==> src/rtl/tennis_score_ctrl.sv <==
// tennis_score_ctrl: single-game tennis scoring with deuce/advantage handling,
// timed winner display and per-player BCD game counters.
`default_nettype none

module tennis_score_ctrl #(
  parameter int HOLD_CYCLES = 100000000,
  parameter int HOLD_W      = 27
) (
  input  logic       clk,
  input  logic       rst,
  input  logic       point0,
  input  logic       point1,
  input  logic       match_clr,
  output logic [1:0] p0,
  output logic [1:0] p1,
  output logic       squash,
  output logic [1:0] adv,
  output logic       game_pulse,
  output logic [3:0] games0,
  output logic [3:0] games1
);

  typedef enum logic [2:0] {
    PLAY  = 3'd0,
    DEUCE = 3'd1,
    ADV0  = 3'd2,
    ADV1  = 3'd3,
    WIN   = 3'd4
  } state_t;

  localparam logic [1:0] SCORE_40 = 2'b11;

  state_t            state, state_n;
  logic              point0_q, point1_q;
  logic [1:0]        score0, score1, score0_n, score1_n;
  logic              winner, winner_n;
  logic [HOLD_W-1:0] hold_cnt, hold_cnt_n;
  logic [3:0]        games0_n, games1_n;
  logic [1:0]        p0_n, p1_n, adv_n;
  logic              squash_n, game_pulse_n;
  logic              ev0, ev1, only0, only1, enter_win;

  function automatic logic [3:0] bcd_inc(input logic [3:0] v);
    return (v == 4'd9) ? 4'd0 : v + 4'd1;
  endfunction

  // Edge detect against the registered copy so the event acts on the very
  // edge that first samples the button high.
  assign ev0   = point0 & ~point0_q;
  assign ev1   = point1 & ~point1_q;
  assign only0 = ev0 & ~ev1;
  assign only1 = ev1 & ~ev0;

  always_comb begin
    state_n      = state;
    score0_n     = score0;
    score1_n     = score1;
    winner_n     = winner;
    hold_cnt_n   = hold_cnt;
    games0_n     = games0;
    games1_n     = games1;
    enter_win    = 1'b0;
    game_pulse_n = 1'b0;

    if (match_clr) begin
      state_n    = PLAY;
      score0_n   = 2'b00;
      score1_n   = 2'b00;
      winner_n   = 1'b0;
      hold_cnt_n = '0;
      games0_n   = 4'd0;
      games1_n   = 4'd0;
    end else begin
      unique case (state)
        PLAY: begin
          if (only0) begin
            if (score0 != SCORE_40) begin
              score0_n = score0 + 2'd1;
              if (score0_n == SCORE_40 && score1 == SCORE_40) state_n = DEUCE;
            end else begin
              enter_win = 1'b1;
              winner_n  = 1'b0;
            end
          end else if (only1) begin
            if (score1 != SCORE_40) begin
              score1_n = score1 + 2'd1;
              if (score1_n == SCORE_40 && score0 == SCORE_40) state_n = DEUCE;
            end else begin
              enter_win = 1'b1;
              winner_n  = 1'b1;
            end
          end
        end
        DEUCE: begin
          if (only0)      state_n = ADV0;
          else if (only1) state_n = ADV1;
        end
        ADV0: begin
          if (only0) begin
            enter_win = 1'b1;
            winner_n  = 1'b0;
          end else if (only1) begin
            state_n = DEUCE;
          end
        end
        ADV1: begin
          if (only1) begin
            enter_win = 1'b1;
            winner_n  = 1'b1;
          end else if (only0) begin
            state_n = DEUCE;
          end
        end
        WIN: begin
          if (hold_cnt == HOLD_W'(HOLD_CYCLES - 1)) begin
            state_n    = PLAY;
            score0_n   = 2'b00;
            score1_n   = 2'b00;
            hold_cnt_n = '0;
          end else begin
            hold_cnt_n = hold_cnt + 1'b1;
          end
        end
        default: state_n = PLAY;
      endcase

      if (enter_win) begin
        state_n      = WIN;
        hold_cnt_n   = '0;
        game_pulse_n = 1'b1;
        if (winner_n) games1_n = bcd_inc(games1);
        else          games0_n = bcd_inc(games0);
      end
    end

    // Display values follow the next state so every output is a flop.
    squash_n = (state_n == WIN);
    if (state_n == WIN) begin
      p0_n = winner_n ? 2'b10 : 2'b01;
      p1_n = 2'b00;
    end else begin
      p0_n = score0_n;
      p1_n = score1_n;
    end
    unique case (state_n)
      ADV0:    adv_n = 2'b01;
      ADV1:    adv_n = 2'b10;
      default: adv_n = 2'b00;
    endcase
  end

  always_ff @(posedge clk or posedge rst) begin
    if (rst) begin
      state      <= PLAY;
      point0_q   <= 1'b0;
      point1_q   <= 1'b0;
      score0     <= 2'b00;
      score1     <= 2'b00;
      winner     <= 1'b0;
      hold_cnt   <= '0;
      games0     <= 4'd0;
      games1     <= 4'd0;
      p0         <= 2'b00;
      p1         <= 2'b00;
      squash     <= 1'b0;
      adv        <= 2'b00;
      game_pulse <= 1'b0;
    end else begin
      state      <= state_n;
      point0_q   <= point0;
      point1_q   <= point1;
      score0     <= score0_n;
      score1     <= score1_n;
      winner     <= winner_n;
      hold_cnt   <= hold_cnt_n;
      games0     <= games0_n;
      games1     <= games1_n;
      p0         <= p0_n;
      p1         <= p1_n;
      squash     <= squash_n;
      adv        <= adv_n;
      game_pulse <= game_pulse_n;
    end
  end

endmodule

`default_nettype wire

==> config.mk <==
export PLATFORM = asap7
export DESIGN_NAME = tennis_score_ctrl
export DESIGN_NICKNAME = d
export VERILOG_FILES = /design/src/rtl/tennis_score_ctrl.sv
export SDC_FILE = /design/constraint.sdc
export NUM_CORES = 1
export LEC_CHECK = 0
export BUFFER_PORTS_ARGS = -buffer_cell BUFx2_ASAP7_75t_R
export CORE_MARGIN = 1
export CORE_UTILIZATION = 45
export CORNER = WC
export CTS_CLUSTER_SIZE = 40
export DETAILED_ROUTE_END_ITERATION = 10
export HOLD_SLACK_MARGIN = 3.0
export MAX_ROUTING_LAYER = M5
export PLACE_DENSITY_LB_ADDON = 0.08
export SYNTH_ARGS = -nofsm -noshare
export SYNTH_HDL_FRONTEND = slang
export SYNTH_SLANG_ARGS = --single-unit
export TNS_END_PERCENT = 1
==> constraint.sdc <==
# times in ps, capacitances in fF
create_clock -name clk -period 1270 [get_ports clk]
set_clock_uncertainty 5 [all_clocks]
set_input_delay 381 -clock clk [delete_from_list [all_inputs] [get_ports clk]]
set_output_delay 381 -clock clk [all_outputs]
set_load 2 [all_outputs]
==> out/results.tsv, run 1 <==
stage	metric	value	unit
die	ioPinCount	21	
clocking	hold_buffers	0	
worst_setup_path	ff2ff_path_depth	6	
power	power_leakage	517	nW
clocking	path_clk_slew	70	ps
worst_setup_path	r2r-start	state[1]	
synth	post-synth-top-area-cell	DFFASRHQNx1	
placement	io_buffers	20	
routing	wl_m2	399	um
global_route	grt_overflow_total	0	
routing	wire_per_inst	1.84	um
clocking	htreeDepth	2	
global_route	grt_max_degree	29	
routing	post-route-drc-count	0	
worst_setup_path	crit_cells	8	
finish	syn2layout_area_growth	10.5	%
routing	routed_wl	867	um
die	initial_core_util	0.461	
sta	fmax	1180	MHz
worst_setup_path	critPathMaxStageDelay	128	ps
clocking	cts_max_path_buffers	2	
placement	routabilityCongestion	0.577	
sta	setup_ws	424	ps
synth	yosys-top-cells-count	DFFASRHQNx1, INVx1, AND3x1, OR3x1, AO21x1	
synth	yosysSeqAreaShare	0.421	
clocking	cts_setup_buffers	0	
finish	drive_gt1_frac	0.234	
synth	synth-seq-cells	52	
finish	final_core_util	0.510	
synth	ys_warn_count	1	
synth	synth_area	46.8	um^2
worst_setup_path	required	1324	ps
die	coreArea	101	um^2
worst_setup_path	crit_end	hold_cnt[26]	
routing	drt_iter0_markers	73	
clocking	cts_resized	0	
sta	hold_viol	0	
status	status	finished, final reports clean	
finish	antenna_cells	0	
worst_setup_path	worstSetupPathType	in2reg	
clocking	worstSkewPairLatency	88	ps
die	die_w	12.2	um
synth	avgSynthCellArea	0.138	um^2
die	fp.dieArea	149	um^2
routing	wl_m3	388	um
die	rows	37	
die	die_h	12.2	um
placement	dp_hpwl	624	um
worst_setup_path	worstSetupStartpointType	input pin	
job	drv_cap	0	
routing	antenna_left	0	
min_path	min-delay-start	games0[0]	
synth	synth_most_common_cell	DFFASRHQNx1	
finish	finalNonFillerCells	471	
routing	first_pass_iters	4	
min_path	hp-class	reg2reg	
power	fin_total_pwr	0.0479	mW
finish	fin_nets	401	
worst_setup_path	end_kind	flop	
worst_setup_path	cp.arrival	900	ps
synth	synth_ff_type	DFFASRHQNx1	
routing	vias	3301	
sta	period_share	0.666	
worst_setup_path	critPathSlowestCell	AND3x1	
worst_setup_path	path_buf_inv	2	
sta	max-slew-margin-rel	0.192	
worst_setup_path	r2r_setup_slack	556	ps
routing	wl_m4	67	um
synth	yosysTopAreaCellShare	0.421	
sta	maxSlewViolCount	0	
clocking	cts_root_buffer	BUFx2	
clocking	cts.sinks	52	
clocking	cts_tree	built	
power	power.density	926	nW/um^2
worst_setup_path	timing.rr.end	hold_cnt[26]	
placement	place_inst	463	
placement	place_ws	327	ps
global_route	grt_pass1_vias	2961	
global_route	grt_usage	0.0949	
sta	rsz0062_at_grt	false	
synth	ys_async_sr_fraction	1.00	
worst_setup_path	crit_family	simple AND/OR/NAND/NOR gates	
global_route	grt_pass1_wl	1440	um
power	peakVddDrop	0.000493	V
worst_setup_path	crit_start	point1	
sta	min_period	846	ps
clocking	numCtsBuffers	5	
sta	final-setup-viol-count	0	
worst_setup_path	path_cells	BUFx2 > NAND2x1 > OR4x1 > AO21x1 > AND3x1 > BUFx2 > OR5x1 > AND3x1	
worst_setup_path	crit_fanout	15	
sta	worst_pin_slew	259	ps
sta	finalSetupTns	0	ps
synth	yosys-top-cells-area	DFFASRHQNx1, AND3x1, OR3x1	
synth	syn_inst	339	
synth	yosysUniqueCellTypes	36	
routing	via_per_inst	7.01	
[worst register-to-register path: cells and delay by family, from the launching register on]
kind / cells / stage delay, ps
flip-flops: 1 / 170
AND/OR/NAND/NOR: 4 / 318
buffers and inverters: 1 / 94
AO/OA/AOI/OAI: 1 / 100
[worst min-delay path by stage]
stage                     slack, ps     endpoint  depth (start not counted)
after floorplan                  85    games0[0]                          1
after global placement           96  hold_cnt[0]                          1
after detailed placement         94    games0[0]                          1
after CTS                        92    games0[0]                          1
after global routing             97    games0[0]                          1
final                            94    games0[0]                          1
[layer usage]
metal,vias to the layer above,GRT usage,part of all wire
M6,0,-,0
M7,-,-,0
M4,11,0.0192,0.077
M2,1889,0.193,0.46
M5,0,0.0130,0.012
M3,155,0.132,0.45
M1,1246,-,-
[metrics by stage]
step                area [um^2]  hold slack [ps]
floorplan                  49.0             85.5
global placement           51.0             96.2
detailed placement         51.0             94.0
CTS                        51.7             91.6
global route               51.7             96.6
finish                     51.7             93.8
[power breakdown]
group	total, mW	internal [mW]	switching (mW)	leakage, nW
Sequential	0.0224	0.0218	0.000504	95.6
Clock	0.0186	0.00667	0.0120	11.0
Combinational	0.00683	0.00184	0.00458	411
Total	0.0479	0.0303	0.0170	517
[kinds of logic after synthesis]
group,count (synthesis),synth area share
buffers and inverters,72,0.0850
and+or+nand+nor,137,0.276
DFF,52,0.421
xor gates and xnor gates,3,0.0103
other,1,0.000935
AOI/OAI and AO/OA,74,0.207
[layout by cell type, fill, tap and decap left out, types with 13 or more instances in the layout]
| cell type | n |
|---|---|
| NAND2x1 | 14 |
| INVx1 | 46 |
| BUFx2 | 28 |
| AND3x1 | 27 |
| AND2x2 | 15 |
| OR3x1 | 27 |
| TIEHIx1 | 52 |
| OR4x1 | 13 |
| DFFASRHQNx1 | 52 |
| AO21x1 | 18 |
[layout make-up]
type | count | area, um^2
Tie cell | 52 | 2.27
Clock inverter | 1 | 0.0729
Fill cell | 556 | 49.7
Tap cell | 74 | 2.16
Sequential cell | 52 | 19.7
Inverter | 49 | 2.19
Clock buffer | 7 | 0.642
Timing Repair Buffer | 22 | 1.60
Multi-Input combinational cell | 214 | 23.1
[flip-flops by register name, summed over array words and instances (netlist names)]
register / cells
games1: 4
squash: 1
winner: 1
games0: 4
point0_q: 1
point1_q: 1
score0: 2
score1: 2
game_pulse: 1
adv: 2
state: 2
p0: 2
hold_cnt: 27
p1: 2
Power figures use the tool's default switching activity.
==> run 2, diff against run 1 <==
- clock period: 1270 -> 850 ps (I/O delays scaled with it)
==> run 2 against run 1 <==
Compared with the run above: register-to-register slack lost 370 ps; sequential power up 50%; combinational power up 48%; critical path type unchanged; critical endpoint is now hold_cnt[11]; highest routed layer unchanged.
==> out/results.tsv, run 2 (synthesized netlist as in run 1, its figures left out) <==
stage	metric	value	unit	change
global_route	grt-busiest-layer	M2		
clocking	cts_setup_buffers	0		unchanged
placement	dpl_cell_area	51.2	um^2	+0.43%
placement	routabilityCongestion	0.600		+4.0%
routing	post-route-drc-count	0		unchanged
finish	fin_nets	404		+0.75%
placement	place_inst	466		+0.65%
die	initial_core_util	0.461		unchanged
placement	io_buffers	20		unchanged
power	power_leakage	522	nW	+0.94%
global_route	grt_usage	0.0946		-0.000302
clocking	cts_tree	built		
global_route	grt_use_m3	0.138		+0.00513
power	p_sw_frac	0.348		-0.00748
finish	largest_reg_flops	27		unchanged
min_path	hp-class	reg2reg		
worst_setup_path	worstSetupPathType	in2reg		
sta	max-slew-margin-rel	0.216		+0.0240
clocking	cts_resized	0		unchanged
sta	hold_viol	0		unchanged
worst_setup_path	timing.rr.end	hold_cnt[11]		
routing	via_per_inst	6.92		-1.3%
worst_setup_path	crit_path_frequent_cell	AND3x1		
global_route	grt_pass1_wl	1410	um	-1.5%
sta	finalSetupTns	0	ps	unchanged
power	power.switching	0.0253	mW	+49%
global_route	grt.m4_usage	0.0182		-0.00107
min_path	holdPathEnd	games0[0]		
min_path	min-delay-start	games0[0]		
clocking	numCtsBuffers	5		unchanged
finish	multiInputGateArea	23.1	um^2	unchanged
finish	finalNonFillerCells	474		+0.64%
global_route	grt_pass1_vias	2971		+0.34%
die	coreArea	101	um^2	unchanged
power	power_frac_clock	0.400		+0.011
sta	setup_ws	157	ps	-267 ps
clocking	htreeDepth	2		unchanged
worst_setup_path	crit_cells	8		unchanged
finish	layout_common_cells	DFFASRHQNx1, TIEHIx1, INVx1		
sta	min_period	693	ps	
worst_setup_path	critPathSlowestCell	AND3x1		
routing	antenna_left	0		unchanged
power	power.density	1400	nW/um^2	+51%
finish	syn2layout_area_growth	11.1	%	
clocking	worstSkewPairLatency	90	ps	+2 ps
power	p_seq_frac	0.461		-0.007
worst_setup_path	r2r-start	state[1]		
die	die_w	12.2	um	unchanged
routing	routed_wl	864	um	-0.35%
routing	first_pass_iters	4		unchanged
worst_setup_path	required	905	ps	-419 ps
routing	drt_iter0_markers	84		+15%
worst_setup_path	r2r_setup_slack	183	ps	-373 ps
die	ioPinCount	21		unchanged
sta	worst_pin_slew	251	ps	-7.68 ps
worst_setup_path	worstSetupStartpointType	input pin		
worst_setup_path	path_cells	BUFx2 > NAND2x1 > OR5x1 > AND3x1 > AND3x1 > BUFx2 > OR4x1 > AND3x1		
finish	final_area	52.0	um^2	+0.56%
worst_setup_path	crit_family	simple AND/OR/NAND/NOR gates		
global_route	grt_util_m2	0.185		-0.00866
routing	wire_per_inst	1.82	um	-0.98%
placement	dp_hpwl	632	um	+1.2%
worst_setup_path	cp.arrival	748	ps	-152 ps
global_route	grt_overflow_total	0		unchanged
finish	seq_area	19.7	um^2	unchanged
sta	maxSlewViolCount	0		unchanged
routing	vias	3278		-0.70%
min_path	whs_path_depth	1		unchanged
global_route	grt_max_degree	37		+28%
clocking	cts.sinks	52		unchanged
power	intPower	0.0468	mW	+54%
power	power_frac_comb	0.139		-0.004
finish	num-fill-cells	575		+3.4%
die	rows	37		unchanged
worst_setup_path	ff2ff_path_depth	6		unchanged
sta	fmax	1440	MHz	
placement	place_ws	61.4	ps	-265 ps
power	fin_total_pwr	0.0727	mW	+52%
finish	drive_gt1_frac	0.240		+0.00574
worst_setup_path	path_buf_inv	2		unchanged
clocking	cts_root_buffer	BUFx2		
die	die_h	12.2	um	unchanged
worst_setup_path	end_kind	flop		
status	status	finished, final reports clean		
die	fp.dieArea	149	um^2	unchanged
worst_setup_path	critPathMaxStageDelay	130	ps	+2 ps
finish	reg_top3	hold_cnt x27, games0 x4, games1 x4		
sta	period_share	0.815		
job	drv_cap	0		unchanged
clocking	hold_buffers	0		unchanged
finish	max_flop_register	hold_cnt		
clocking	cts_max_path_buffers	2		unchanged
finish	antenna_cells	0		unchanged
sta	final-setup-viol-count	0		unchanged
clocking	path_clk_slew	66	ps	-4 ps
power	peakVddDrop	0.000752	V	+53%
sta	rsz0062_at_grt	false		
worst_setup_path	crit_fanout	16		+1
==> run 2: cell count changes in the layout (fill, tap and decap cells not counted), sizes merged <==
cell	previous run	this run
BUF	29	32
==> run 2: through the flow <==
step / hold WS, ps / util
6_report: 93.4 / 0.513
5_1_grt: 96.1 / 0.513
4_1_cts: 91.8 / 0.513
3_5_place_dp: 94.3 / 0.505
3_3_place_gp: 94.2 / 0.505
2_1_floorplan: 85.5 / -
==> run 2: area by class of cell <==
| class | instances | area share |
|---|---|---|
| Tie cell | 52 | 0.0437 |
| Timing Repair Buffer | 25 | 0.0350 |
| Sequential cell | 52 | 0.379 |
| Clock inverter | 1 | 0.00140 |
| Inverter | 49 | 0.0421 |
| Multi-Input combinational cell | 214 | 0.444 |
| Tap cell | 74 | 0.0415 |
| Clock buffer | 7 | 0.0137 |
==> run 2: per-layer routing <==
layer / up-vias / wire, um
M7: - / 0
M6: 0 / 0
M5: 0 / 12
M4: 14 / 71
M3: 166 / 402
M2: 1846 / 377
M1: 1252 / -
==> run 2: how the worst max path moves through the flow <==
stage	startpoint	to	slack [ps]
after CTS	point1	hold_cnt[11]	160
after global routing	point1	hold_cnt[10]	141
after global placement	point1	hold_cnt[11]	69
after detailed placement	point1	hold_cnt[11]	61
final	point1	hold_cnt[11]	157
after floorplan	match_clr	hold_cnt[16]	172
==> run 2: power groups by stage <==
stage	Clock [mW]	Combinational [mW]	Sequential, mW
CTS	0.0297	0.0101	0.0335
detailed placement	0	0.0101	0.0346
global placement	0	0.0100	0.0346
global route	0.0312	0.0108	0.0336
floorplan	0	0.00854	0.0345
finish	0.0291	0.0101	0.0335
==> run 3, diff against run 2 <==
- ABC_AREA: unset -> 1
- clock period: 850 -> 666 ps (I/O delays scaled with it)
==> run 3 against run 2 <==
Compared with the run above: synthesized cell count up 28%; sequential power up 36%; highest routed layer unchanged; design area rose by 23%; critical endpoint is now hold_cnt[8]; via count is 11% higher; flip-flop and latch count did not move; routed wire length is 13% higher; critical path type unchanged; register-to-register slack worse by 34 ps; non-clock buffer count up 4; combinational power up 100%; sequential share of layout area fell by 7.0 points; utilization increased by 0.34 points.
==> out/results.tsv, run 3 <==
stage	metric	value	unit	change
worst_setup_path	required	724	ps	-180 ps
die	initial_core_util	0.459		-0.00265
worst_setup_path	crit_fanout	15		-1
routing	first_pass_iters	4		unchanged
min_path	hp-class	reg2reg		
worst_setup_path	cp.arrival	584	ps	-163 ps
synth	yosys-top-cells-count	NAND2x1, INVx1, NOR2x1		
routing	wire_per_inst	1.64	um	-10%
global_route	grt_util_m2	0.182		-0.00266
placement	dp_hpwl	772	um	+22%
finish	syn2layout_area_growth	12.5	%	
worst_setup_path	crit_family	simple AND/OR/NAND/NOR gates		
global_route	grt_use_m3	0.139		+0.00118
routing	vias	3639		+11%
routing	drt_iter0_markers	99		+18%
synth	post-synth-top-area-cell	DFFASRHQNx1		
clocking	cts_max_path_buffers	2		unchanged
routing	antenna_left	0		unchanged
placement	io_buffers	20		unchanged
die	ioPinCount	21		unchanged
routing	wl_m2	447	um	+19%
finish	antenna_cells	0		unchanged
finish	drive_gt1_frac	0.195		-0.0447
finish	layout_common_cells	NAND2x1, INVx1, NOR2x1		
clocking	cts_setup_buffers	0		unchanged
power	peakVddDrop	0.00111	V	+48%
global_route	grt-busiest-layer	M2		
power	power_leakage	657	nW	+26%
clocking	numCtsBuffers	5		unchanged
finish	layout_commonest_cell	NAND2x1		
finish	largest_reg_flops	27		unchanged
global_route	grt_pass1_vias	3582		+21%
worst_setup_path	r2r-start	squash		
worst_setup_path	path_buf_inv	2		unchanged
finish	fin_nets	516		+28%
die	die_h	13.2	um	+8.5%
synth	syn_inst	433		+28%
clocking	path_clk_slew	49	ps	-16 ps
worst_setup_path	crit_path_frequent_cell	NOR2x2		
job	drv_cap	0		unchanged
finish	max_flop_register	hold_cnt		
clocking	htreeDepth	2		unchanged
sta	hold_viol	0		unchanged
synth	yosysSeqAreaShare	0.347		-0.0740
clocking	hold_buffers	0		unchanged
global_route	grt_overflow_total	0		unchanged
sta	min_period	526	ps	
sta	maxSlewViolCount	0		unchanged
clocking	cts_root_buffer	BUFx4		
synth	avgSynthCellArea	0.131	um^2	-5.0%
die	die_w	13.2	um	+8.5%
min_path	whs_path_depth	1		unchanged
synth	ys_async_sr_fraction	1.00		unchanged
finish	seq_area	19.7	um^2	unchanged
status	status	finished, final reports clean		
worst_setup_path	path_cells	BUFx2 > AND2x4 > NOR2x2 > AOI22x1 > NAND3x2 > NOR2x2 > BUFx3 > OA21x2 > NOR2x1		
die	rows	41		+11%
synth	yosys-top-cells-area	DFFASRHQNx1, OAI21x1, NAND2x1		
global_route	grt.m4_usage	0.0184		+0.000262
die	fp.dieArea	175	um^2	+18%
sta	final-setup-viol-count	0		unchanged
worst_setup_path	timing.rr.end	hold_cnt[8]		
synth	synth-seq-cells	52		unchanged
sta	period_share	0.790		
worst_setup_path	worstSetupPathType	in2reg		
power	fin_total_pwr	0.107	mW	+48%
placement	routabilityCongestion	0.581		-3.1%
synth	yosysUniqueCellTypes	33		-8.3%
worst_setup_path	end_kind	flop		
worst_setup_path	critPathMaxStageDelay	70	ps	-61 ps
routing	routed_wl	973	um	+13%
global_route	grt_pass1_wl	1670	um	+18%
min_path	min-delay-start	games0[2]		
min_path	holdPathEnd	games0[2]		
clocking	worstSkewPairLatency	90	ps	about the same
die	coreArea	124	um^2	+22%
worst_setup_path	critPathSlowestCell	BUFx3		
global_route	grt_max_degree	28		-24%
synth	yosysTopAreaCellShare	0.347		-0.0740
power	power.density	1680	nW/um^2	+20%
synth	synth_most_common_cell	NAND2x1		
routing	via_per_inst	6.13		-11%
sta	fmax	1900	MHz	
sta	rsz0062_at_grt	false		
worst_setup_path	ff2ff_path_depth	7		+1
clocking	cts_tree	built		
worst_setup_path	worstSetupStartpointType	input pin		
routing	post-route-drc-count	0		unchanged
global_route	grt_usage	0.0946		about the same
synth	ys_warn_count	1		unchanged
worst_setup_path	r2r_setup_slack	149	ps	-34 ps
synth	synth_area	56.8	um^2	+21%
finish	reg_top3	hold_cnt x27, games0 x4, games1 x4		
clocking	cts_resized	0		unchanged
sta	max-slew-margin-rel	0.430		+0.214
routing	wl_m4	43	um	-39%
sta	finalSetupTns	0	ps	unchanged
clocking	cts.sinks	52		unchanged
finish	multiInputGateArea	32.9	um^2	+43%
finish	num-fill-cells	695		+21%
synth	synth_ff_type	DFFASRHQNx1		
routing	wl_m3	463	um	+15%
sta	worst_pin_slew	182	ps	-68.6 ps
[run 3: changes by cell type after synthesis, moves of 13 or more]
cell,before,now
INVx1,47,62
NOR2x1,9,53
NAND2x1,14,63
BUFx2,16,3
OR3x1,27,8
OAI21x1,12,50
AOI21x1,5,19
[run 3: cells by family after synthesis]
family / synth area share
xor+xnor: 0.0480
flops: 0.347
other cells: 0.000770
compound gates: 0.175
simple gates: 0.357
buf+inv: 0.0719
[run 3: report_power, final]
part	internal (mW)	switching (mW)
clock	0.0139	0.0277
sequential	0.0436	0.00205
combinational	0.00650	0.0131
[run 3: cell type report]
class	count	share of cell area
Tie cell	52	0.0356
Inverter	68	0.0484
Timing Repair Buffer	29	0.0340
Clock inverter	3	0.0123
Sequential cell	52	0.309
Clock buffer	5	0.00799
Tap cell	82	0.0374
Multi-Input combinational cell	303	0.516
[run 3: how the worst max path moves through the flow]
| stage | startpoint | to | slack [ps] | depth (start not counted) |
|---|---|---|---|---|
| after floorplan | point0 | hold_cnt[11] | 135 | 8 |
| after global placement | point0 | hold_cnt[8] | 47 | 9 |
| after detailed placement | point0 | hold_cnt[8] | 40 | 9 |
| after CTS | point0 | hold_cnt[8] | 143 | 9 |
| after global routing | squash | hold_cnt[8] | 126 | 7 |
| final | point0 | hold_cnt[8] | 140 | 9 |
[run 3: routing by layer]
| metal | part of all wire | up-vias |
|---|---|---|
| M7 | 0 | - |
| M6 | 0 | 0 |
| M5 | 0.018 | 0 |
| M4 | 0.044 | 18 |
| M3 | 0.48 | 97 |
| M2 | 0.46 | 2051 |
| M1 | - | 1473 |
[run 3: through the flow]
| stage | worst slack, ps | instances | hold slack [ps] | util | instance area (um^2) |
|---|---|---|---|---|---|
| 6_report | 140 | 594 | 76.7 | 0.516 | 63.9 |
| 5_1_grt | 126 | 594 | 80.4 | 0.516 | 63.9 |
| 4_1_cts | 143 | 594 | 77.4 | 0.516 | 63.9 |
| 3_5_place_dp | 40.4 | 586 | 78.3 | 0.506 | 62.6 |
| 3_3_place_gp | 46.8 | 586 | 77.8 | 0.506 | 62.6 |
| 2_1_floorplan | 135 | 484 | 74.5 | - | 59.0 |
